The PDK used here is IHP SG13G2 with a modified .lib file: the timing, capacitance and power values were changed, while the .lef, .gds and wire RC files are unchanged. All results below are for the modified .lib, and differ from what the original PDK gives.

`src/rtl/hasti_slave_demux_if.sv`:
```
// HASTI slave-side bus bundle.
// One instance carries one point-to-point link between a master-facing
// port and a slave-facing port.
//   modport n : the near (upstream) side as seen by the demux. It receives
//               the address/control/write data, hsel and hready, and it
//               returns hrdata/hreadyout/hresp.
//   modport f : the far (downstream) side as seen by the demux. It drives
//               the address/control/write data, hsel and hready, and it
//               receives hrdata/hreadyout/hresp from the slave.
interface if_hasti_slave_io;
    logic [31:0] haddr;
    logic        hwrite;
    logic [2:0]  hsize;
    logic [2:0]  hburst;
    logic [3:0]  hprot;
    logic [1:0]  htrans;
    logic        hmastlock;
    logic [31:0] hwdata;
    logic [31:0] hrdata;
    logic        hsel;
    logic        hready;
    logic        hreadyout;
    logic        hresp;

    modport n (
        input  haddr, hwrite, hsize, hburst, hprot, htrans, hmastlock, hwdata,
        input  hsel, hready,
        output hrdata, hreadyout, hresp
    );

    modport f (
        output haddr, hwrite, hsize, hburst, hprot, htrans, hmastlock, hwdata,
        output hsel, hready,
        input  hrdata, hreadyout, hresp
    );
endinterface

```
`src/rtl/hasti_slave_demux.sv`:
```
// HASTI single-master to three-slave address decoder and response mux.
// A built-in default slave answers unmapped transfers with the two-cycle
// ERROR response.
//   hclk    : clock, all state on the rising edge
//   hresetn : asynchronous active-low reset
//   in      : upstream bus (from the master side)
//   out0-2  : slave ports for regions 0..2
//
// Default slave states:
//   state   | meaning
//   DS_IDLE | no error pending, OKAY with zero wait
//   DS_ERR1 | first ERROR cycle, hreadyout low
//   DS_ERR2 | second ERROR cycle, hreadyout high
module hasti_slave_demux #(
    parameter logic [31:0] S0_BASE = 32'h0000_0000,
    parameter logic [31:0] S0_MASK = 32'hFFFF_0000,
    parameter logic [31:0] S1_BASE = 32'h8000_0000,
    parameter logic [31:0] S1_MASK = 32'hFFFF_0000,
    parameter logic [31:0] S2_BASE = 32'h4000_0000,
    parameter logic [31:0] S2_MASK = 32'hF000_0000
) (
    input logic          hclk,
    input logic          hresetn,
    if_hasti_slave_io.n  in,
    if_hasti_slave_io.f  out0,
    if_hasti_slave_io.f  out1,
    if_hasti_slave_io.f  out2
);

    localparam logic       HRESP_OKAY  = 1'b0;
    localparam logic       HRESP_ERROR = 1'b1;
    localparam logic [1:0] HTRANS_NONSEQ = 2'b10;
    localparam logic [1:0] HTRANS_SEQ    = 2'b11;

    typedef enum logic [2:0] {
        SEL_NONE = 3'd0,
        SEL_S0   = 3'd1,
        SEL_S1   = 3'd2,
        SEL_S2   = 3'd3,
        SEL_DEF  = 3'd4
    } sel_t;

    typedef enum logic [1:0] {
        DS_IDLE = 2'd0,
        DS_ERR1 = 2'd1,
        DS_ERR2 = 2'd2
    } ds_state_t;

    logic      match_0, match_1, match_2;
    sel_t      sel_addr, sel_data;
    ds_state_t ds_state, ds_next;
    logic      def_hreadyout, def_hresp;
    logic      accept_def;

    // Address decode; fixed priority 0 > 1 > 2 on overlapping regions.
    assign match_0 = ((in.haddr & S0_MASK) == S0_BASE);
    assign match_1 = ((in.haddr & S1_MASK) == S1_BASE);
    assign match_2 = ((in.haddr & S2_MASK) == S2_BASE);

    always_comb begin
        sel_addr = SEL_NONE;
        if (in.hsel) begin
            if (match_0)      sel_addr = SEL_S0;
            else if (match_1) sel_addr = SEL_S1;
            else if (match_2) sel_addr = SEL_S2;
            else              sel_addr = SEL_DEF;
        end
    end

    // Address phase broadcast; every slave sees the muxed global ready.
    assign out0.haddr     = in.haddr;
    assign out0.hwrite    = in.hwrite;
    assign out0.hsize     = in.hsize;
    assign out0.hburst    = in.hburst;
    assign out0.hprot     = in.hprot;
    assign out0.htrans    = in.htrans;
    assign out0.hmastlock = in.hmastlock;
    assign out0.hwdata    = in.hwdata;
    assign out0.hsel      = (sel_addr == SEL_S0);
    assign out0.hready    = in.hreadyout;

    assign out1.haddr     = in.haddr;
    assign out1.hwrite    = in.hwrite;
    assign out1.hsize     = in.hsize;
    assign out1.hburst    = in.hburst;
    assign out1.hprot     = in.hprot;
    assign out1.htrans    = in.htrans;
    assign out1.hmastlock = in.hmastlock;
    assign out1.hwdata    = in.hwdata;
    assign out1.hsel      = (sel_addr == SEL_S1);
    assign out1.hready    = in.hreadyout;

    assign out2.haddr     = in.haddr;
    assign out2.hwrite    = in.hwrite;
    assign out2.hsize     = in.hsize;
    assign out2.hburst    = in.hburst;
    assign out2.hprot     = in.hprot;
    assign out2.htrans    = in.htrans;
    assign out2.hmastlock = in.hmastlock;
    assign out2.hwdata    = in.hwdata;
    assign out2.hsel      = (sel_addr == SEL_S2);
    assign out2.hready    = in.hreadyout;

    // Data-phase owner; only advances when the current data phase completes.
    always_ff @(posedge hclk or negedge hresetn) begin
        if (!hresetn) begin
            sel_data <= SEL_NONE;
        end else if (in.hready) begin
            sel_data <= sel_addr;
        end
    end

    // Response mux.
    always_comb begin
        in.hrdata    = 32'd0;
        in.hreadyout = 1'b1;
        in.hresp     = HRESP_OKAY;
        case (sel_data)
            SEL_S0: begin
                in.hrdata    = out0.hrdata;
                in.hreadyout = out0.hreadyout;
                in.hresp     = out0.hresp;
            end
            SEL_S1: begin
                in.hrdata    = out1.hrdata;
                in.hreadyout = out1.hreadyout;
                in.hresp     = out1.hresp;
            end
            SEL_S2: begin
                in.hrdata    = out2.hrdata;
                in.hreadyout = out2.hreadyout;
                in.hresp     = out2.hresp;
            end
            SEL_DEF: begin
                in.hreadyout = def_hreadyout;
                in.hresp     = def_hresp;
            end
            default: begin
                in.hrdata    = 32'd0;
                in.hreadyout = 1'b1;
                in.hresp     = HRESP_OKAY;
            end
        endcase
    end

    // Default slave. IDLE/BUSY to an unmapped address is not accepted and
    // gets a zero-wait OKAY.
    assign accept_def = in.hready && (sel_addr == SEL_DEF) &&
                        ((in.htrans == HTRANS_NONSEQ) || (in.htrans == HTRANS_SEQ));

    always_ff @(posedge hclk or negedge hresetn) begin
        if (!hresetn) begin
            ds_state <= DS_IDLE;
        end else begin
            ds_state <= ds_next;
        end
    end

    always_comb begin
        ds_next       = ds_state;
        def_hreadyout = 1'b1;
        def_hresp     = HRESP_OKAY;
        case (ds_state)
            DS_IDLE: begin
                if (accept_def) ds_next = DS_ERR1;
            end
            DS_ERR1: begin
                def_hreadyout = 1'b0;
                def_hresp     = HRESP_ERROR;
                ds_next       = DS_ERR2;
            end
            DS_ERR2: begin
                def_hresp = HRESP_ERROR;
                // Back-to-back unmapped transfer restarts the error sequence.
                ds_next   = accept_def ? DS_ERR1 : DS_IDLE;
            end
            default: begin
                ds_next = DS_IDLE;
            end
        endcase
    end

`ifndef SYNTHESIS
    if ((S0_BASE & ~S0_MASK) != 32'd0) begin : g_s0_base_chk
        $error("hasti_slave_demux: S0_BASE has bits outside S0_MASK");
    end
    if ((S1_BASE & ~S1_MASK) != 32'd0) begin : g_s1_base_chk
        $error("hasti_slave_demux: S1_BASE has bits outside S1_MASK");
    end
    if ((S2_BASE & ~S2_MASK) != 32'd0) begin : g_s2_base_chk
        $error("hasti_slave_demux: S2_BASE has bits outside S2_MASK");
    end

    // Remembers whether the previous cycle was the first half of an ERROR.
    logic err_wait_q;

    always_ff @(posedge hclk or negedge hresetn) begin
        if (!hresetn) begin
            err_wait_q <= 1'b0;
        end else begin
            err_wait_q <= (in.hresp == HRESP_ERROR) && !in.hreadyout;
        end
    end

    always @(posedge hclk) begin
        if (hresetn && in.hsel && ($countones({match_2, match_1, match_0}) > 1))
            $info("hasti_slave_demux: overlapping regions at %h", in.haddr);
        if (hresetn && (in.hresp == HRESP_ERROR) && in.hreadyout && !err_wait_q)
            $error("hasti_slave_demux: single-cycle ERROR response");
    end
`endif

endmodule

```
`src/flat_wrapper.sv`:
```
// flat-port wrapper written by rule: the top's interface ports become plain ports
module hasti_slave_demux_flat 
#(
    parameter logic [31:0] S0_BASE = 32'h0000_0000,
    parameter logic [31:0] S0_MASK = 32'hFFFF_0000,
    parameter logic [31:0] S1_BASE = 32'h8000_0000,
    parameter logic [31:0] S1_MASK = 32'hFFFF_0000,
    parameter logic [31:0] S2_BASE = 32'h4000_0000,
    parameter logic [31:0] S2_MASK = 32'hF000_0000
)
  (hclk, hresetn, in_haddr, in_hwrite, in_hsize, in_hburst, in_hprot, in_htrans, in_hmastlock, in_hwdata, in_hsel, in_hready, in_hrdata, in_hreadyout, in_hresp, out0_haddr, out0_hwrite, out0_hsize, out0_hburst, out0_hprot, out0_htrans, out0_hmastlock, out0_hwdata, out0_hsel, out0_hready, out0_hrdata, out0_hreadyout, out0_hresp, out1_haddr, out1_hwrite, out1_hsize, out1_hburst, out1_hprot, out1_htrans, out1_hmastlock, out1_hwdata, out1_hsel, out1_hready, out1_hrdata, out1_hreadyout, out1_hresp, out2_haddr, out2_hwrite, out2_hsize, out2_hburst, out2_hprot, out2_htrans, out2_hmastlock, out2_hwdata, out2_hsel, out2_hready, out2_hrdata, out2_hreadyout, out2_hresp);
  if_hasti_slave_io in_i ();
  if_hasti_slave_io out0_i ();
  if_hasti_slave_io out1_i ();
  if_hasti_slave_io out2_i ();
  input logic hclk;
  input logic hresetn;
  input wire logic [$bits(in_i.haddr)-1:0] in_haddr;
  input wire logic [$bits(in_i.hwrite)-1:0] in_hwrite;
  input wire logic [$bits(in_i.hsize)-1:0] in_hsize;
  input wire logic [$bits(in_i.hburst)-1:0] in_hburst;
  input wire logic [$bits(in_i.hprot)-1:0] in_hprot;
  input wire logic [$bits(in_i.htrans)-1:0] in_htrans;
  input wire logic [$bits(in_i.hmastlock)-1:0] in_hmastlock;
  input wire logic [$bits(in_i.hwdata)-1:0] in_hwdata;
  input wire logic [$bits(in_i.hsel)-1:0] in_hsel;
  input wire logic [$bits(in_i.hready)-1:0] in_hready;
  output wire logic [$bits(in_i.hrdata)-1:0] in_hrdata;
  output wire logic [$bits(in_i.hreadyout)-1:0] in_hreadyout;
  output wire logic [$bits(in_i.hresp)-1:0] in_hresp;
  output wire logic [$bits(out0_i.haddr)-1:0] out0_haddr;
  output wire logic [$bits(out0_i.hwrite)-1:0] out0_hwrite;
  output wire logic [$bits(out0_i.hsize)-1:0] out0_hsize;
  output wire logic [$bits(out0_i.hburst)-1:0] out0_hburst;
  output wire logic [$bits(out0_i.hprot)-1:0] out0_hprot;
  output wire logic [$bits(out0_i.htrans)-1:0] out0_htrans;
  output wire logic [$bits(out0_i.hmastlock)-1:0] out0_hmastlock;
  output wire logic [$bits(out0_i.hwdata)-1:0] out0_hwdata;
  output wire logic [$bits(out0_i.hsel)-1:0] out0_hsel;
  output wire logic [$bits(out0_i.hready)-1:0] out0_hready;
  input wire logic [$bits(out0_i.hrdata)-1:0] out0_hrdata;
  input wire logic [$bits(out0_i.hreadyout)-1:0] out0_hreadyout;
  input wire logic [$bits(out0_i.hresp)-1:0] out0_hresp;
  output wire logic [$bits(out1_i.haddr)-1:0] out1_haddr;
  output wire logic [$bits(out1_i.hwrite)-1:0] out1_hwrite;
  output wire logic [$bits(out1_i.hsize)-1:0] out1_hsize;
  output wire logic [$bits(out1_i.hburst)-1:0] out1_hburst;
  output wire logic [$bits(out1_i.hprot)-1:0] out1_hprot;
  output wire logic [$bits(out1_i.htrans)-1:0] out1_htrans;
  output wire logic [$bits(out1_i.hmastlock)-1:0] out1_hmastlock;
  output wire logic [$bits(out1_i.hwdata)-1:0] out1_hwdata;
  output wire logic [$bits(out1_i.hsel)-1:0] out1_hsel;
  output wire logic [$bits(out1_i.hready)-1:0] out1_hready;
  input wire logic [$bits(out1_i.hrdata)-1:0] out1_hrdata;
  input wire logic [$bits(out1_i.hreadyout)-1:0] out1_hreadyout;
  input wire logic [$bits(out1_i.hresp)-1:0] out1_hresp;
  output wire logic [$bits(out2_i.haddr)-1:0] out2_haddr;
  output wire logic [$bits(out2_i.hwrite)-1:0] out2_hwrite;
  output wire logic [$bits(out2_i.hsize)-1:0] out2_hsize;
  output wire logic [$bits(out2_i.hburst)-1:0] out2_hburst;
  output wire logic [$bits(out2_i.hprot)-1:0] out2_hprot;
  output wire logic [$bits(out2_i.htrans)-1:0] out2_htrans;
  output wire logic [$bits(out2_i.hmastlock)-1:0] out2_hmastlock;
  output wire logic [$bits(out2_i.hwdata)-1:0] out2_hwdata;
  output wire logic [$bits(out2_i.hsel)-1:0] out2_hsel;
  output wire logic [$bits(out2_i.hready)-1:0] out2_hready;
  input wire logic [$bits(out2_i.hrdata)-1:0] out2_hrdata;
  input wire logic [$bits(out2_i.hreadyout)-1:0] out2_hreadyout;
  input wire logic [$bits(out2_i.hresp)-1:0] out2_hresp;
  assign in_i.haddr = in_haddr;
  assign in_i.hwrite = in_hwrite;
  assign in_i.hsize = in_hsize;
  assign in_i.hburst = in_hburst;
  assign in_i.hprot = in_hprot;
  assign in_i.htrans = in_htrans;
  assign in_i.hmastlock = in_hmastlock;
  assign in_i.hwdata = in_hwdata;
  assign in_i.hsel = in_hsel;
  assign in_i.hready = in_hready;
  assign in_hrdata = in_i.hrdata;
  assign in_hreadyout = in_i.hreadyout;
  assign in_hresp = in_i.hresp;
  assign out0_haddr = out0_i.haddr;
  assign out0_hwrite = out0_i.hwrite;
  assign out0_hsize = out0_i.hsize;
  assign out0_hburst = out0_i.hburst;
  assign out0_hprot = out0_i.hprot;
  assign out0_htrans = out0_i.htrans;
  assign out0_hmastlock = out0_i.hmastlock;
  assign out0_hwdata = out0_i.hwdata;
  assign out0_hsel = out0_i.hsel;
  assign out0_hready = out0_i.hready;
  assign out0_i.hrdata = out0_hrdata;
  assign out0_i.hreadyout = out0_hreadyout;
  assign out0_i.hresp = out0_hresp;
  assign out1_haddr = out1_i.haddr;
  assign out1_hwrite = out1_i.hwrite;
  assign out1_hsize = out1_i.hsize;
  assign out1_hburst = out1_i.hburst;
  assign out1_hprot = out1_i.hprot;
  assign out1_htrans = out1_i.htrans;
  assign out1_hmastlock = out1_i.hmastlock;
  assign out1_hwdata = out1_i.hwdata;
  assign out1_hsel = out1_i.hsel;
  assign out1_hready = out1_i.hready;
  assign out1_i.hrdata = out1_hrdata;
  assign out1_i.hreadyout = out1_hreadyout;
  assign out1_i.hresp = out1_hresp;
  assign out2_haddr = out2_i.haddr;
  assign out2_hwrite = out2_i.hwrite;
  assign out2_hsize = out2_i.hsize;
  assign out2_hburst = out2_i.hburst;
  assign out2_hprot = out2_i.hprot;
  assign out2_htrans = out2_i.htrans;
  assign out2_hmastlock = out2_i.hmastlock;
  assign out2_hwdata = out2_i.hwdata;
  assign out2_hsel = out2_i.hsel;
  assign out2_hready = out2_i.hready;
  assign out2_i.hrdata = out2_hrdata;
  assign out2_i.hreadyout = out2_hreadyout;
  assign out2_i.hresp = out2_hresp;
  hasti_slave_demux #(.S0_BASE(S0_BASE), .S0_MASK(S0_MASK), .S1_BASE(S1_BASE), .S1_MASK(S1_MASK), .S2_BASE(S2_BASE), .S2_MASK(S2_MASK)) u_core (.hclk(hclk), .hresetn(hresetn), .in(in_i), .out0(out0_i), .out1(out1_i), .out2(out2_i));
endmodule
```
`config.mk`:
```
export PLATFORM = ihp-sg13g2
export DESIGN_NAME = hasti_slave_demux_flat
export DESIGN_NICKNAME = d
export VERILOG_FILES = /design/src/rtl/hasti_slave_demux_if.sv /design/src/rtl/hasti_slave_demux.sv /design/src/flat_wrapper.sv
export SDC_FILE = /design/constraint.sdc
export NUM_CORES = 1
export LEC_CHECK = 0
export ABC_AREA = 1
export BUFFER_PORTS_ARGS = -buffer_cell sg13g2_buf_2
export CAP_MARGIN = 20
export CORE_AREA = 18 18 139 142
export CTS_CLUSTER_DIAMETER = 120
export DETAILED_ROUTE_END_ITERATION = 8
export DIE_AREA = 0 0 157 160
export HOLD_SLACK_MARGIN = 0.08
export LIB_FILES = /design/modified/sg13g2_stdcell_typ_1p20V_25C.lib
export PLACE_DENSITY = 0.75
export SYNTH_ARGS = -nofsm -noshare
export SYNTH_HDL_FRONTEND = slang
export SYNTH_SLANG_ARGS = --single-unit
```
`constraint.sdc`:
```
create_clock -name hclk -period 1 [get_ports hclk]
set_input_delay 0.15 -clock hclk [delete_from_list [all_inputs] [get_ports hclk]]
set_output_delay 0.15 -clock hclk [all_outputs]
set_load 0.02 [all_outputs]
```
`ihp-sg13g2_excerpts/config.mk`:
```
# Excerpt of ihp-sg13g2/config.mk
# A value set with ?= is a default, which the design's own settings replace.
export DONT_USE_CELLS += \
sg13g2_lgcp_1 \
sg13g2_sighold \
sg13g2_slgcp_1 \
sg13g2_dfrbp_2
export IO_PLACER_V ?= Metal2
export IO_PLACER_H ?= Metal3
export CORE_MARGIN ?= 17.5
export PLACE_DENSITY ?= 0.65
export MIN_ROUTING_LAYER    ?= Metal2
export MAX_ROUTING_LAYER    ?= Metal5
```
`ihp-sg13g2_excerpts/tech.lef`:
```
# Excerpt of ihp-sg13g2/lef/sg13g2_tech.lef
LAYER Metal2
  TYPE ROUTING ;
  DIRECTION VERTICAL ;
  PITCH 0.48 ;
  WIDTH 0.20 ;
END Metal2
LAYER Metal3
  TYPE ROUTING ;
  DIRECTION HORIZONTAL ;
  PITCH 0.42 ;
  WIDTH 0.20 ;
END Metal3
LAYER Metal4
  TYPE ROUTING ;
  DIRECTION VERTICAL ;
  PITCH 0.48 ;
  WIDTH 0.20 ;
END Metal4
LAYER Metal5
  TYPE ROUTING ;
  DIRECTION HORIZONTAL ;
  PITCH 0.42 ;
  WIDTH 0.20 ;
END Metal5
# Excerpt of ihp-sg13g2/lef/sg13g2_stdcell.lef
SITE CoreSite
  CLASS CORE ;
  SIZE 0.48 BY 3.78 ;
END CoreSite
```
`ihp-sg13g2_excerpts/setRC.tcl`:
```
# Excerpt of ihp-sg13g2/setRC.tcl
# kohm/um and pF/um, for estimates until the routed wires are extracted.
set_layer_rc -layer Metal2 -resistance 2.53519E-03 -capacitance 1.69121E-04
set_layer_rc -layer Metal3 -resistance 1.54329E-03 -capacitance 1.82832E-04
set_layer_rc -layer Metal4 -resistance 6.31424E-04 -capacitance 1.66454E-04
set_layer_rc -layer Metal5 -resistance 6.84051E-04 -capacitance 8.57431E-05
set_wire_rc -signal -resistance 2.07259E-03 -capacitance 1.73072E-04
set_wire_rc -clock -resistance 2.48603E-03 -capacitance 1.44812E-04
```
`ihp-sg13g2_excerpts/modified/cells.lib`:
```
/* modified .lib: these are not the original PDK's values */
/* An excerpt, not the whole library; the values are the modified ones that the flow read. Cells:
   for some kinds of gate, the type with the most instances after synthesis of the first run. Some
   cells of the worst setup path after synthesis of the first run are included. Delay tables are
   given for some arcs of that path, cut to the rows and columns near its slews and loads. Where
   several tables fit an arc's edges, the slowest sets its delay; tables that set no delay on this
   path are left out. The other tables are samples, cut to their first index points. Other cells,
   attributes and tables are omitted. */
/* /design/modified/sg13g2_stdcell_typ_1p20V_25C.lib (modified) */
library (sg13g2_stdcell_typ_1p20V_25C) {
  delay_model : table_lookup;
  capacitive_load_unit (1,pf);
  leakage_power_unit : "1pW";
  time_unit : "1ns";
  voltage_unit : "1V";
  nom_voltage : 1.2;
  power_lut_template (POWER_7x7ds1) {
    variable_1 : input_transition_time;
    variable_2 : total_output_net_capacitance;
  }
  lu_table_template (TIMING_DELAY_7x7ds1) {
    variable_1 : input_net_transition;
    variable_2 : total_output_net_capacitance;
  }
  power_lut_template (passive_POWER_7x1ds1) {
    variable_1 : input_transition_time;
  }
  cell (sg13g2_a22oi_1) {
    area : 10.8486;
    cell_leakage_power : 181.913;
    pin (Y) {
      direction : "output";
      function : "!((A1*A2)+(B1*B2))";
      timing () {
        related_pin : "A1";
        timing_sense : negative_unate;
        timing_type : combinational;
        when : "(A2 * B1)";
        cell_fall (TIMING_DELAY_7x7ds1) {
          index_1 ("0.0966, 0.174, 0.3294");
          index_2 ("0.001, 0.0234");
          values ( \
            "0.0821731, 0.196246", \
            "0.104184, 0.236649", \
            "0.135177, 0.301122" \
          );
        }
      }
    }
    pin (A1) {
      direction : "input";
      capacitance : 0.00406573;
    }
    pin (A2) {
      direction : "input";
      capacitance : 0.00405535;
    }
    pin (B1) {
      direction : "input";
      capacitance : 0.00397961;
    }
    pin (B2) {
      direction : "input";
      capacitance : 0.00395016;
    }
  }
  cell (sg13g2_and2_1) {
    area : 9.072;
    cell_leakage_power : 137.61;
    pin (X) {
      direction : "output";
      function : "(A*B)";
      timing () {
        related_pin : "A";
        timing_sense : positive_unate;
        timing_type : combinational;
        cell_rise (TIMING_DELAY_7x7ds1) {
          index_1 ("0.0186, 0.0966, 0.174");
          index_2 ("0.001, 0.0234, 0.039");
          values ( \
            "0.0464082, 0.0945574, 0.125149", \
            "0.068941, 0.117772, 0.14831", \
            "0.0837277, 0.133136, 0.163834" \
          );
        }
      }
    }
    pin (A) {
      direction : "input";
      capacitance : 0.00282224;
    }
    pin (B) {
      direction : "input";
      capacitance : 0.00281509;
    }
  }
  cell (sg13g2_buf_1) {
    area : 7.2576;
    cell_leakage_power : 119.142;
    pin (X) {
      direction : "output";
      function : "A";
      timing () {
        related_pin : "A";
        timing_sense : positive_unate;
        timing_type : combinational;
        cell_rise (TIMING_DELAY_7x7ds1) {
          index_1 ("0.0186, 0.0966, 0.174, 0.3294");
          index_2 ("0.001, 0.0234");
          values ( \
            "0.0591441, 0.137225", \
            "0.0987394, 0.177581", \
            "0.123508, 0.203227", \
            "0.158161, 0.241218" \
          );
        }
      }
      internal_power () {
        related_pin : "A";
        rise_power (POWER_7x7ds1) {
          index_1 ("0.0186, 0.0966, 0.174");
          index_2 ("0.001, 0.0234, 0.039");
          values ( \
            "0.00600014, 0.00643064, 0.00641958", \
            "0.0057152, 0.00606807, 0.00614871", \
            "0.00575509, 0.00601395, 0.006023" \
          );
        }
      }
    }
    pin (A) {
      direction : "input";
      capacitance : 0.00230866;
    }
  }
  cell (sg13g2_dfrbpq_1) {
    area : 48.9888;
    cell_leakage_power : 556.462;
    pin (Q) {
      direction : "output";
      function : "IQ";
      timing () {
        related_pin : "CLK";
        timing_sense : non_unate;
        timing_type : rising_edge;
        cell_rise (TIMING_DELAY_7x7ds1) {
          index_1 ("0.0186, 0.0966");
          index_2 ("0.001, 0.0234");
          values ( \
            "0.115671, 0.163951", \
            "0.143473, 0.192179" \
          );
        }
      }
    }
    pin (CLK) {
      direction : "input";
      capacitance : 0.00326822;
      internal_power () {
        rise_power (passive_POWER_7x1ds1) {
          index_1 ("0.0186, 0.0966");
          values ( \
            "0.00983165, 0.00948784" \
          );
        }
      }
    }
    pin (D) {
      direction : "input";
      capacitance : 0.00167515;
    }
    pin (RESET_B) {
      direction : "input";
      capacitance : 0.00600226;
    }
    ff (IQ,IQN) {
      clear : "RESET_B'";
      clocked_on : "CLK";
      next_state : "D";
    }
  }
  cell (sg13g2_inv_1) {
    area : 5.4432;
    cell_leakage_power : 79.384;
    pin (Y) {
      direction : "output";
      function : "!(A)";
      timing () {
        related_pin : "A";
        timing_sense : negative_unate;
        timing_type : combinational;
        cell_rise (TIMING_DELAY_7x7ds1) {
          index_1 ("0.0186, 0.0966, 0.174");
          index_2 ("0.001, 0.0234, 0.039");
          values ( \
            "0.0176856, 0.0730113, 0.110198", \
            "0.0342567, 0.109546, 0.148214", \
            "0.042535, 0.138486, 0.181664" \
          );
        }
      }
    }
    pin (A) {
      direction : "input";
      capacitance : 0.00361299;
    }
  }
  cell (sg13g2_nand2_1) {
    area : 7.2576;
    cell_leakage_power : 161.679;
    pin (Y) {
      direction : "output";
      function : "!(A*B)";
      internal_power () {
        related_pin : "B";
        rise_power (POWER_7x7ds1) {
          index_1 ("0.0186, 0.0966");
          index_2 ("0.001, 0.0234, 0.039");
          values ( \
            "0.00174552, 0.00187754, 0.00185545", \
            "0.00160901, 0.00175573, 0.00176038" \
          );
        }
      }
    }
    pin (A) {
      direction : "input";
      capacitance : 0.00277049;
    }
    pin (B) {
      direction : "input";
      capacitance : 0.002859;
    }
  }
  cell (sg13g2_nand3_1) {
    area : 9.072;
    pin (Y) {
      direction : "output";
      function : "!(A*B*C)";
      timing () {
        related_pin : "A";
        timing_sense : negative_unate;
        timing_type : combinational;
        cell_rise (TIMING_DELAY_7x7ds1) {
          index_1 ("0.0186, 0.0966, 0.174");
          index_2 ("0.0234, 0.039, 0.0648");
          values ( \
            "0.104583, 0.155172, 0.238781", \
            "0.154871, 0.207086, 0.291056", \
            "0.194832, 0.253065, 0.340193" \
          );
        }
      }
    }
    pin (A) {
      direction : "input";
      capacitance : 0.00276458;
    }
    pin (B) {
      direction : "input";
      capacitance : 0.00288911;
    }
    pin (C) {
      direction : "input";
      capacitance : 0.00286;
    }
  }
  cell (sg13g2_nor2_1) {
    area : 7.2576;
    cell_leakage_power : 132.678;
    pin (Y) {
      direction : "output";
      function : "!(A+B)";
    }
    pin (A) {
      direction : "input";
      capacitance : 0.00337515;
    }
    pin (B) {
      direction : "input";
      capacitance : 0.00324016;
    }
  }
  cell (sg13g2_nor2_2) {
    area : 10.8864;
    pin (Y) {
      direction : "output";
      function : "!(A+B)";
      timing () {
        related_pin : "B";
        timing_sense : negative_unate;
        timing_type : combinational;
        cell_rise (TIMING_DELAY_7x7ds1) {
          index_1 ("0.0186, 0.0966, 0.174");
          index_2 ("0.0234, 0.039, 0.0648");
          values ( \
            "0.114215, 0.166721, 0.252725", \
            "0.153228, 0.206914, 0.29352", \
            "0.185855, 0.244289, 0.33328" \
          );
        }
      }
    }
    pin (A) {
      direction : "input";
      capacitance : 0.00644169;
    }
    pin (B) {
      direction : "input";
      capacitance : 0.0062208;
    }
  }
  cell (sg13g2_o21ai_1) {
    area : 9.072;
    cell_leakage_power : 169.698;
    pin (Y) {
      direction : "output";
      function : "!((A1+A2)*B1)";
      timing () {
        related_pin : "A1";
        timing_sense : negative_unate;
        timing_type : combinational;
        cell_rise (TIMING_DELAY_7x7ds1) {
          index_1 ("0.0186, 0.0966, 0.174");
          index_2 ("0.001, 0.0234");
          values ( \
            "0.05481, 0.183374", \
            "0.0781856, 0.209946", \
            "0.0933849, 0.232687" \
          );
        }
      }
    }
    pin (A1) {
      direction : "input";
      capacitance : 0.00367499;
    }
    pin (A2) {
      direction : "input";
      capacitance : 0.00364125;
    }
    pin (B1) {
      direction : "input";
      capacitance : 0.0034985;
    }
  }
  cell (sg13g2_or2_1) {
    area : 9.072;
    cell_leakage_power : 234.386;
    pin (X) {
      direction : "output";
      function : "(A+B)";
      timing () {
        related_pin : "A";
        timing_sense : positive_unate;
        timing_type : combinational;
        cell_rise (TIMING_DELAY_7x7ds1) {
          index_1 ("0.0186, 0.0966");
          index_2 ("0.001, 0.0234");
          values ( \
            "0.0603124, 0.130905", \
            "0.100078, 0.17123" \
          );
        }
      }
    }
    pin (A) {
      direction : "input";
      capacitance : 0.0025675;
    }
    pin (B) {
      direction : "input";
      capacitance : 0.002389;
    }
  }
}
```
# results with the modified .lib
## Word level (Yosys, flattened, before mapping)

Index checks and enable logic that the tools add are counted.

| operators by class | value |
|---|---|
| $add $sub $neg | 0 |
| order comparisons | 0 |
| $mul | 0 |
| div/mod/pow operators | 0 |
| reductions and logical operators | 6 |
| eq/ne operators | 15 |
| muxes and demuxes | 12 |
| shift operators | 0 |
| bitwise logic cells | 0 |

Operators by type and width:

| kind | number |
|---|---|
| 32-bit one-hot mux with 3 select lines | 1 |
| 32-bit zero test | 1 |
| 16-bit == test, second input constant | 1 |
| 3-bit by 2-bit == test with 1-bit output, second input constant | 4 |
| 3-bit two-way mux | 4 |
| 1-bit one-hot mux with 4 select lines | 2 |
| 2-bit == test, second input constant | 3 |
| 3-bit by 1-bit == test with 1-bit output, second input constant | 2 |
| 3-bit == test, second input constant | 2 |
| 2-bit one-hot mux with 3 select lines | 1 |
| 4-bit by 3-bit == test with 1-bit output, second input constant | 1 |
| 1-bit two-way mux | 3 |
| 2-bit by 1-bit == test with 1-bit output, second input constant | 1 |
| 1-bit logical AND | 2 |
| 2-bit zero test | 1 |
| 2-bit two-way mux | 1 |
| 2-bit by 1-bit != test with 1-bit output, second input constant | 1 |
| 2-bit OR reduction | 1 |
| 1-bit logical OR | 1 |

| word-level totals | value |
|---|---|
| flip-flop bits (word level) | 5 |
| word-level logic and storage cells | 35 |
| memory bits (writable) | 0 |
| memories | 0 |
| memory bits (read-only) | 0 |
| bits in latches | 0 |
| output and inout port bits | 274 |
| input bits | 184 |

## Depth between registers and ports, before layout

Gate-level depths: netlist of the first run.

| logic depth | value |
|---|---|
| word-level depth | 10 |
| gate-level depth with buffers | 7 |
| mapped depth without buffers | 7 |

## Worst setup path after synthesis of the first run

No wires, ideal clock.

| timing | value |
|---|---|
| path kind | register -> output |
| start point | reg u_core.sel_data[1] |
| end point | out out0_hready |
| path buffers | 1 |
| stages on the path, launching flop included | 6 |
| arrival time | 0.898 ns |
| required time | 0.850 ns |
| setup slack | -0.048 ns |
| path through | dfrbpq_1 nand2_2 nor2_2 a22oi_1 nand3_1 buf_1 |

| on the way | value |
|---|---|
| word-level cells in the longest chain between the ends | 2 |
| elaborated cells between the ends (all ways) | 5 |
| those cells by class | eq/ne: 4; mux: 1 |

Ends and longest elaborated chain:

| what | RTL line | text |
|---|---|---|
| from (decl) | hasti_slave_demux.sv:50 | `sel_t sel_addr, sel_data;` |
| from (signal assigned) | hasti_slave_demux.sv:109 | `sel_data <= sel_addr;` |
| 3-bit == test (tied with other cells) | hasti_slave_demux.sv:118 | `case (sel_data)` |
| 1-bit one-hot mux with 4 select lines (*) | hasti_slave_demux.sv:118 |  |
| to (decl) | flat_wrapper.sv:40 | `output wire logic [$bits(out0_i.hready)-1:0] out0_hready;` |

Every way passes the cells marked *; elsewhere a longest branch is shown, timed or not.

## Worst setup path in the final report of the first run

| timing | value |
|---|---|
| start point | reg u_core.sel_data[2] |
| end point | out in_hrdata[5] |

| on the way | value |
|---|---|
| word-level cells in the longest chain between the ends | 2 |
| elaborated cells between the ends (all ways) | 4 |
| those cells by class | eq/ne: 3; mux: 1 |

Ends and longest elaborated chain:

| what | RTL line | text |
|---|---|---|
| 3-bit by 2-bit == test with 1-bit output or 3-bit by 1-bit == test with 1-bit output (tied branches) | hasti_slave_demux.sv:118 |  |
| 32-bit one-hot mux with 3 select lines (*) | hasti_slave_demux.sv:118 |  |
| to (decl) | flat_wrapper.sv:28 | `output wire logic [$bits(in_i.hrdata)-1:0] in_hrdata;` |

Marked as above.

## Cells and area after synthesis of the first run, for the excerpt's cell types

Cells by type:

| cell type | number | total area (um2) |
|---|---|---|
| buf_1 | 237 | 1720.1 |
| nand2_1 | 86 | 624.2 |
| nand3_1 | 36 | 326.6 |
| nor2_1 | 8 | 58.1 |
| and2_1 | 6 | 54.4 |
| dfrbpq_1 | 5 | 244.9 |
| inv_1 | 5 | 27.2 |
| nor2_2 | 4 | 43.5 |
| o21ai_1 | 4 | 36.3 |
| a22oi_1 | 1 | 10.8 |
| or2_1 | 1 | 9.1 |
| types not in the excerpt (10) | 42 | 526.2 |
| all cells | 435 | 3681.4 |

## Slew, load and delay along the worst setup path after synthesis of the first run

No wires, ideal clock.

| start of the path | value |
|---|---|
| path kind | register -> output |
| clock arrival at the launching flip-flop | 0.0000 ns |

Arcs:

| cell type | arc | edges | input transition (ns) | load (pF) | cell delay (ns) | arrival at the output (ns) |
|---|---|---|---|---|---|---|
| dfrbpq_1 | CLK -> Q | rise -> rise | 0.0000 | 0.0184 | 0.1465 | 0.1465 |
| nand2_2 | B -> Y | rise -> fall | 0.0622 | 0.0149 | 0.0928 | 0.2393 |
| nor2_2 | B -> Y | fall -> rise | 0.0693 | 0.0391 | 0.1933 | 0.4326 |
| a22oi_1 | A1 -> Y | rise -> fall | 0.2054 | 0.0027 | 0.1212 | 0.5538 |
| nand3_1 | A -> Y | fall -> rise | 0.0858 | 0.0270 | 0.1599 | 0.7137 |
| buf_1 | A -> X | rise -> rise | 0.1538 | 0.0200 | 0.1845 | 0.8982 |

| at the end point | value |
|---|---|
| arrival time | 0.8982 ns |
| required time | 0.8500 ns |
| setup slack | -0.0482 ns |

# results with the modified .lib
==> flow_summary.yaml, run 1 <==
status:
  status: "complete, but fails checks"
  violations: "setup timing"
critical_path:
  worst_path_largest_cell_delay_ns: 0.15
  cp_data_arrival_time_ns: 1.09
  r2r_start: "u_core.sel_data[1]"
  r2r_slack_ns: 0.50
  start_kind: "flip-flop"
  r2r-end: "u_core.sel_data[1]"
  worstPathMaxFanout: 8
  critical_path_class: "reg -> out"
  path_delay_family: "buffers and inverters"
  critPathBufInv: 5
  reg2regPathDepth: 4
  crit_chain: "inv_4 > nand2_2 > nor2_2 > buf_2 > buf_8 > buf_16 > nand2_2 > nand3_1 > buf_2"
  end_kind: "primary output"
  crit_slowest_cell: "dfrbpq_2"
  required_ns: 0.85
placement:
  pre_cts_slack_ns: -0.06828
  numPlacedInstances: 452
  dp_hpwl_um: 11890
  globalplace.congestion: 0.5706
  io_buffers: 213
cts:
  htree_levels: 1
  cts_buffers: 3
  cts.clk_slew.worst_paths_ns: 0.04
  cts_hold_buffers: 0
  cts_tree: "built"
  clockBufferDepth: 2
  clock_latency_ns: 0.19
  cts_sinks: 5
  cts-root-buf: "buf_4"
synth:
  yosysTopAreaCell: "buf_1"
  synth_warnings: 1
  synth_top_cells_by_count: "237 x buf_1, 86 x nand2_1, 36 x nand3_1, 23 x nand2_2, 8 x nor2_1"
  syn_inst: 435
  synthTopCellsByArea: "buf_1 47%, nand2_1 17%, nand3_1 8.9%"
  synth_seq_area_share_pct: 6.654
  synthFlopType: "dfrbpq_1"
  synth_top_area_share_pct: 46.72
  postSynthAreaPerCell_um2: 8.463
  synth_cell_types: 21
  synth_area_mm2: 0.003681
  yosysMostFrequentCell: "buf_1"
  syn-num-nets: 619
  synth_seq_cells: 5
pwr:
  leakage_uw: 1.087
  powerDensity_mw_per_mm2: 204.5
  ir_drop_v: 0.002418
sta:
  drv_slew: 0
  timing.slew.headroom_pct: 93.92
  drv_fanout: 0
  finClkSkew_ns: 0.00003952
  min_period_ns: 1.245
  fin_crit_sh_pct: 124.5
  worstMarginPinSlew_ns: 0.1526
  worst_slack_ns: -0.2449
  fmax_mhz: 803.2
  final-setup-viol-count: 39
  rsz0062_at_grt: "yes"
  hold_viol: 0
drt:
  drt_wl_total_um: 13400
  ant_nets: 0
  num_vias: 2332
  avgRoutedWirePerCell_um: 28.88
  routed_via_density: 5.026
  drc: 0
  dr.pass1.iters: 4
  drt_iter0_markers: 85
layout:
  finish.utilization_pct: 31.34
  syn_to_final_growth_pct: 24.05
  diodes: 0
  drive_above_1_share_pct: 60.56
  fin_nets: 649
  finish.cell_count_without_fillers: 464
floorplanning:
  start_util_pct: 25.26
  die_y_um: 160
  rows: 32
  die-area_mm2: 0.02512
  n_tap_cell: 0
  die_w_um: 157
  core_area_mm2: 0.01457
  io_pins: 458
hold_path:
  min_to: "u_core.sel_data[0]"
  hold_class: "in -> reg"
  hp-start: "in_hready"
  hold_depth: 2
global_route:
  antenna_found_initial: 0
  grt_pass1_wl_um: 17940
  grt_max_degree: 9
  grt_pass1_vias: 2367
  overflow: 0
  grt_usage_pct: 6.449
job:
  drv_cap: 0
layer usage:
metal / GRT usage (%) / routed length [µm] / vias up
Metal1: - / - / 1172
Metal2: 12.09 / 5338 / 1073
Metal3: 12.67 / 7542 / 83
Metal4: 0.9760 / 516 / 4
Metal5: 0 / 3 / -
cells by family after synthesis:
kind of cell    share of synthesized area (%)
buf+inv                                 52.34
compound gates                          1.280
simple gates                            39.72
flops                                   6.654
final cells by class:
| class | instances | area, µm² |
|---|---|---|
| clock inverters | 1 | 5.443 |
| multi-input cells | 178 | 1568 |
| clock buffers | 3 | 43.55 |
| repair buffers | 271 | 2662 |
| fillers | 1005 | 10010 |
| inverters | 6 | 38.10 |
| flip-flops and latches | 5 | 250.4 |
power breakdown:
part	total, µW	internal, µW	switching (µW)
sequential	255	251	4.45
clock	177	118	57.5
combinational	502	268	233
worst max path at each step:
stage,startpoint,endpoint,slack [ns],cells after the start
2_1_floorplan,u_core.sel_data[2],out0_hready,-0.05,6
3_3_place_gp,u_core.sel_data[0],in_hrdata[15],-0.04,6
3_5_place_dp,u_core.sel_data[2],in_hrdata[12],-0.07,8
4_1_cts,u_core.sel_data[2],out0_hready,-0.26,7
5_1_grt,u_core.sel_data[2],in_hrdata[10],-0.33,9
6_report,u_core.sel_data[2],in_hrdata[5],-0.24,9
timing repair:
item                       CTS  global route
cloned                       0             0
setup endpoints to repair   40            40
gates resized for setup     19            10
setup buffers                6             2
pin swaps                   13            17
worst reg2reg max path: cells and delay by family (launching register included):
kind / cells / stage delay, ns
AO/OA/AOI/OAI: 1 / 0.03
buffers and inverters: 2 / 0.17
flip-flops: 1 / 0.15
AND/OR/NAND/NOR: 1 / 0.06
metrics by stage:
stage | area [µm²] | hold WS (ns) | power (µW) | setup TNS (ns)
after floorplan | 3694 | 0.2053 | 824.4 | -0.1258
after global placement | 4217 | 0.2930 | 723.0 | -0.9335
after detailed placement | 4217 | 0.2950 | 727.0 | -1.786
after CTS | 4438 | 0.1235 | 922.0 | -8.911
after global routing | 4567 | 0.1274 | 981.2 | -10.90
final | 4567 | 0.1250 | 933.9 | -7.693
flip-flops by register name, summed over array words and instances, names as in the netlist:
name             cells
u_core.sel_data      3
u_core.ds_state      2
cells in the final DEF (no fill, tap or decap):
cell        n
nor2b_1     2
and4_1      1
buf_8      13
a22oi_1     1
inv_4       1
o21ai_1     4
nand3_1    36
buf_16      2
buf_1      38
nor2_2      9
buf_4       5
and2_1      6
or2_1       1
dfrbpq_2    3
nand2_1    79
nand2b_1    1
nand4_1     1
nand2_2    30
dfrbpq_1    2
and3_1      2
inv_1       6
nor2_1      3
buf_2     216
nor3_2      2
Power figures use the tool's default switching activity.
==> run 2, diff against run 1 <==
Clock period 1 ns to 1.3 ns, I/O delays scaled along.
# results with the modified .lib
==> flow_summary.yaml, run 2 (same netlist as run 1, synthesis figures left out) <==
floorplanning:
  die_w_um: 157
  die-area_mm2: 0.02512
  n_tap_cell: 0
  die_y_um: 160
  start_util_pct: 25.26
  core_area_mm2: 0.01457
  rows: 32
  io_pins: 458
critical_path:
  worstPathMaxFanout: 8
  critPathBufInv: 4
  crit_slowest_cell: "dfrbpq_2"
  crit_chain: "inv_4 > nand2_2 > nor2_2 > buf_8 > buf_2 > nand2_1 > nand3_1 > buf_2"
  worst_path_largest_cell_delay_ns: 0.15
  end_kind: "primary output"
  critical_path_class: "reg -> out"
  start_kind: "flip-flop"
  path_delay_family: "buffers and inverters"
  crit_top_cell: "buf_2"
  required_ns: 1.11
  cp_data_arrival_time_ns: 1.06
drt:
  metal2_length_um: 5671
  num_vias: 2190
  avgRoutedWirePerCell_um: 31.07
  drt_iter0_markers: 97
  drc: 0
  dr.pass1.iters: 4
  ant_nets: 0
  drt_wl_total_um: 13360
  routed_via_density: 5.093
  dr_wl_metal3_um: 7284
  dr_wl_metal4_um: 395
layout:
  finish.cell_count_without_fillers: 430
  largest_register: "u_core.sel_data"
  largest_register_ffs: 3
  layout_commonest_cell: "buf_2"
  fin_nets: 615
  final.fill_count: 1036
  reg.largest.list: "u_core.sel_data: 3 flops, u_core.ds_state: 2 flops"
  layout_common_cells: "215 x buf_2, 83 x nand2_1, 36 x nand3_1"
  final_cell_area_mm2: 0.004226
  diodes: 0
  drive_above_1_share_pct: 63.26
  finish.utilization_pct: 29.00
  syn_to_final_growth_pct: 14.79
sta:
  finClkSkew_ns: 0.000002359
  min_period_ns: 1.256
  rsz0062_at_grt: "yes"
  fmax_mhz: 796.2
  final-setup-viol-count: 0
  drv_fanout: 0
  worst_slack_ns: 0.04401
  drv_slew: 0
  hold_viol: 0
  worstMarginPinSlew_ns: 0.1497
  fin_crit_sh_pct: 96.61
  timing.slew.headroom_pct: 94.03
cts:
  cts_buffers: 3
  cts_hold_buffers: 0
  cts-root-buf: "buf_4"
  cts_sinks: 5
  htree_levels: 1
  cts_tree: "built"
  clock_latency_ns: 0.19
  clockBufferDepth: 2
  cts.clk_slew.worst_paths_ns: 0.04
placement:
  placed_area_mm2: 0.003856
  globalplace.congestion: 0.5799
  dp_hpwl_um: 12000
  numPlacedInstances: 420
  pre_cts_slack_ns: 0.09518
  io_buffers: 213
global_route:
  grt_pass1_wl_um: 17890
  grt_usage_pct: 6.492
  overflow: 0
  grt_max_degree: 9
  grt_pass1_vias: 2312
  antenna_found_initial: 0
hold_path:
  hold_class: "in -> reg"
status:
  status: "complete, no violations"
job:
  drv_cap: 0
pwr:
  ir_drop_v: 0.003538
  leakage_uw: 1.115
  powerDensity_mw_per_mm2: 163.3
run 2: layout make-up:
| type | count | area, µm² | area share [%] |
|---|---|---|---|
| clock buffers | 3 | 43.55 | 1.030 |
| clock inverters | 1 | 5.443 | 0.1288 |
| repair buffers | 237 | 2359 | 55.82 |
| inverters | 6 | 39.92 | 0.9446 |
| flip-flops and latches | 5 | 250.4 | 5.925 |
| multi-input cells | 178 | 1528 | 36.15 |
run 2: timing repair:
| action | in CTS | in global routing |
|---|---|---|
| gates resized for setup | 25 | 18 |
| pin swaps | 4 | 4 |
| endpoints found under the setup margin | 37 | 35 |
| setup buffers | 4 | 2 |
run 2: path summary, 6_finish.rpt:
kind / startpoint / endpoint / depth (start not counted) / slack, ns
worst max-delay path: u_core.sel_data[2] / in_hrdata[0] / 8 / 0.04
worst min-delay path: in_hready / u_core.sel_data[0] / 2 / 0.19
worst max register to register: u_core.sel_data[2] / u_core.sel_data[2] / 3 / 0.88
worst min register to register: u_core.ds_state[1] / u_core.ds_state[1] / 1 / 0.22
max in group asynchronous: hresetn / u_core.ds_state[1] / 1 / 1.07
min in group asynchronous: hresetn / u_core.sel_data[1] / 1 / 0.22
run 2: worst reg2reg max path, delay by kind of cell (launching register included):
| family | cells | stage delay [ns] |
|---|---|---|
| and+or+nand+nor | 1 | 0.07 |
| AOI/OAI and AO/OA | 1 | 0.03 |
| buffers and inverters | 1 | 0.08 |
| DFF | 1 | 0.15 |
run 2: power breakdown:
group	internal [µW]	total, µW	switching [µW]
combinational	184	357	173
sequential	193	197	3.69
clock	91.1	136	44.3
run 2: per-stage QoR:
| step | power [µW] | hold WS (ns) | setup TNS (ns) |
|---|---|---|---|
| finish | 690.3 | 0.1877 | 0 |
| global placement | 535.4 | 0.2195 | 0 |
| global route | 726.2 | 0.2035 | -0.1541 |
| CTS | 684.6 | 0.2001 | 0 |
| detailed placement | 539.2 | 0.2205 | 0 |
| floorplan | 631.8 | 0.2053 | 0 |
run 2: routing by layer:
| metal | vias to the layer above | track usage, % | part of all wire, % |
|---|---|---|---|
| Metal5 | - | 0 | 0.052 |
| Metal4 | 2 | 1.065 | 3.0 |
| Metal3 | 63 | 12.20 | 55 |
| Metal2 | 1021 | 12.78 | 42 |
| Metal1 | 1104 | - | - |
==> run 3, diff against run 2 <==
Clock period 1.3 ns to 1.2 ns, I/O delays scaled along.
# results with the modified .lib
==> flow_summary.yaml, run 3 (same netlist as run 1, synthesis figures left out) <==
layout:
  drive_above_1_share_pct: 66.06
  syn_to_final_growth_pct: 19.02
  layout_commonest_cell: "buf_2"
  finish.cell_count_without_fillers: 442
  layout_common_cells: "225 x buf_2, 68 x nand2_1, 41 x nand2_2"
  largest_register: "u_core.sel_data"
  fin_nets: 627
  reg.largest.list: "u_core.sel_data: 3 flops, u_core.ds_state: 2 flops"
  largest_register_ffs: 3
  finish.utilization_pct: 30.07
  diodes: 0
pwr:
  ir_drop_v: 0.0008108
  leakage_uw: 1.108
  powerDensity_mw_per_mm2: 171.8
hold_path:
  hold_depth: 2
  hp-start: "in_hready"
  hold_class: "in -> reg"
  min_to: "u_core.sel_data[0]"
critical_path:
  crit_chain: "inv_4 > nand2_2 > nor2_2 > buf_2 > buf_8 > nand2_2 > nand3_1 > buf_2"
  r2r-end: "u_core.sel_data[2]"
  worstPathMaxFanout: 8
  start_kind: "flip-flop"
  crit_slowest_cell: "nor2_2"
  worst_path_largest_cell_delay_ns: 0.16
  r2r_start: "u_core.sel_data[2]"
  critical_path_class: "reg -> out"
  end_kind: "primary output"
  required_ns: 1.02
  r2r_slack_ns: 0.78
  cp_data_arrival_time_ns: 1.13
  reg2regPathDepth: 3
global_route:
  antenna_found_initial: 0
  gr-usage-metal4_pct: 1.065
  use_metal3_pct: 12.49
  grt_pass1_wl_um: 18030
  grt.busiest_layer: "Metal3"
  grt_usage_pct: 6.504
  grt_use_metal2_pct: 12.48
  overflow: 0
  grt_pass1_vias: 2355
  grt_max_degree: 9
cts:
  htree_levels: 1
  cts_tree: "built"
  cts_sinks: 5
  clockBufferDepth: 2
  clock_latency_ns: 0.19
  cts-root-buf: "buf_4"
  cts_buffers: 3
  cts.clk_slew.worst_paths_ns: 0.04
placement:
  globalplace.congestion: 0.5900
  numPlacedInstances: 422
  dp_hpwl_um: 11610
  io_buffers: 213
drt:
  routed_via_density: 4.980
  dr.pass1.iters: 4
  avgRoutedWirePerCell_um: 29.89
  drt_iter0_markers: 131
  drc: 0
  drt_wl_total_um: 13210
  num_vias: 2201
  ant_nets: 0
job:
  drv_cap: 0
floorplanning:
  die-area_mm2: 0.02512
  die_w_um: 157
  io_pins: 458
  core_area_mm2: 0.01457
  rows: 32
  die_y_um: 160
  start_util_pct: 25.26
  n_tap_cell: 0
sta:
  hold_viol: 0
  timing.slew.headroom_pct: 92.53
  drv_slew: 0
  final-setup-viol-count: 36
  worstMarginPinSlew_ns: 0.1872
  finClkSkew_ns: 0.00002079
  drv_fanout: 0
  worst_slack_ns: -0.1124
  fmax_mhz: 762.0
  setup_tns_ns: -2.992
  fin_crit_sh_pct: 109.4
  rsz0062_at_grt: "yes"
  min_period_ns: 1.312
status:
  status: "complete, but fails checks"
  violations: "setup timing"
-- run 3: cell count changes in the layout (fill, tap and decap cells not counted), moves of 2 or more --
cell     before  now
buf_1         4   12
buf_16        0    2
buf_2       215  225
buf_4         8    3
buf_8        13   10
nand2_1      83   68
nand2_2      26   41
-- run 3: critical path, delay by kind of cell, from the launching register on --
kind	cells	cell delay (ns)
and+or+nand+nor	4	0.35
buffers and inverters	4	0.44
DFF	1	0.15
-- run 3: how the worst max path moves through the flow --
stage               endpoint  depth (start not counted)  slack (ns)          startpoint
2_1_floorplan    out0_hready                          5        0.12  u_core.sel_data[1]
3_3_place_gp   in_hrdata[20]                          6        0.05  u_core.sel_data[1]
3_5_place_dp   in_hrdata[16]                          6        0.02  u_core.sel_data[1]
4_1_cts        in_hrdata[21]                          8       -0.11  u_core.sel_data[2]
5_1_grt        in_hrdata[17]                          8       -0.20  u_core.sel_data[2]
6_report       in_hrdata[21]                          8       -0.11  u_core.sel_data[2]
-- run 3: through the flow --
step,hold slack [ns],instance area [µm²],total power (µW),setup slack (ns)
2_1_floorplan,0.2053,3681,684.4,0.1218
3_3_place_gp,0.2183,3910,581.5,0.05192
3_5_place_dp,0.2210,3910,585.1,0.01932
4_1_cts,0.1791,4335,752.0,-0.1091
5_1_grt,0.1800,4382,794.0,-0.2000
6_report,0.1700,4382,752.9,-0.1124
-- run 3: cell type report --
type / count / area [µm²]
fill: 1011 / 10190
inverter: 6 / 38.10
multi-input combinational: 178 / 1589
timing repair buffer: 249 / 2455
sequential: 5 / 250.4
clock buffer: 3 / 43.55
clock inverter: 1 / 5.443
-- run 3: where the power goes --
| part | switching, µW | internal (µW) |
|---|---|---|
| clock network | 48.1 | 98.7 |
| logic | 190 | 202 |
| registers | 3.85 | 209 |
-- run 3: what timing repair did --
action | CTS | global route
pin swaps | 21 | 7
setup endpoints to repair | 37 | 39
hold buffers | 0 | 0
resized for setup | 43 | 13
setup buffers | 18 | 1
-- run 3: per-layer routing --
| layer | vias to the layer above | routed length (µm) |
|---|---|---|
| Metal3 | 59 | 7292 |
| Metal1 | 1126 | - |
| Metal5 | - | 0 |
| Metal4 | 2 | 512 |
| Metal2 | 1014 | 5404 |
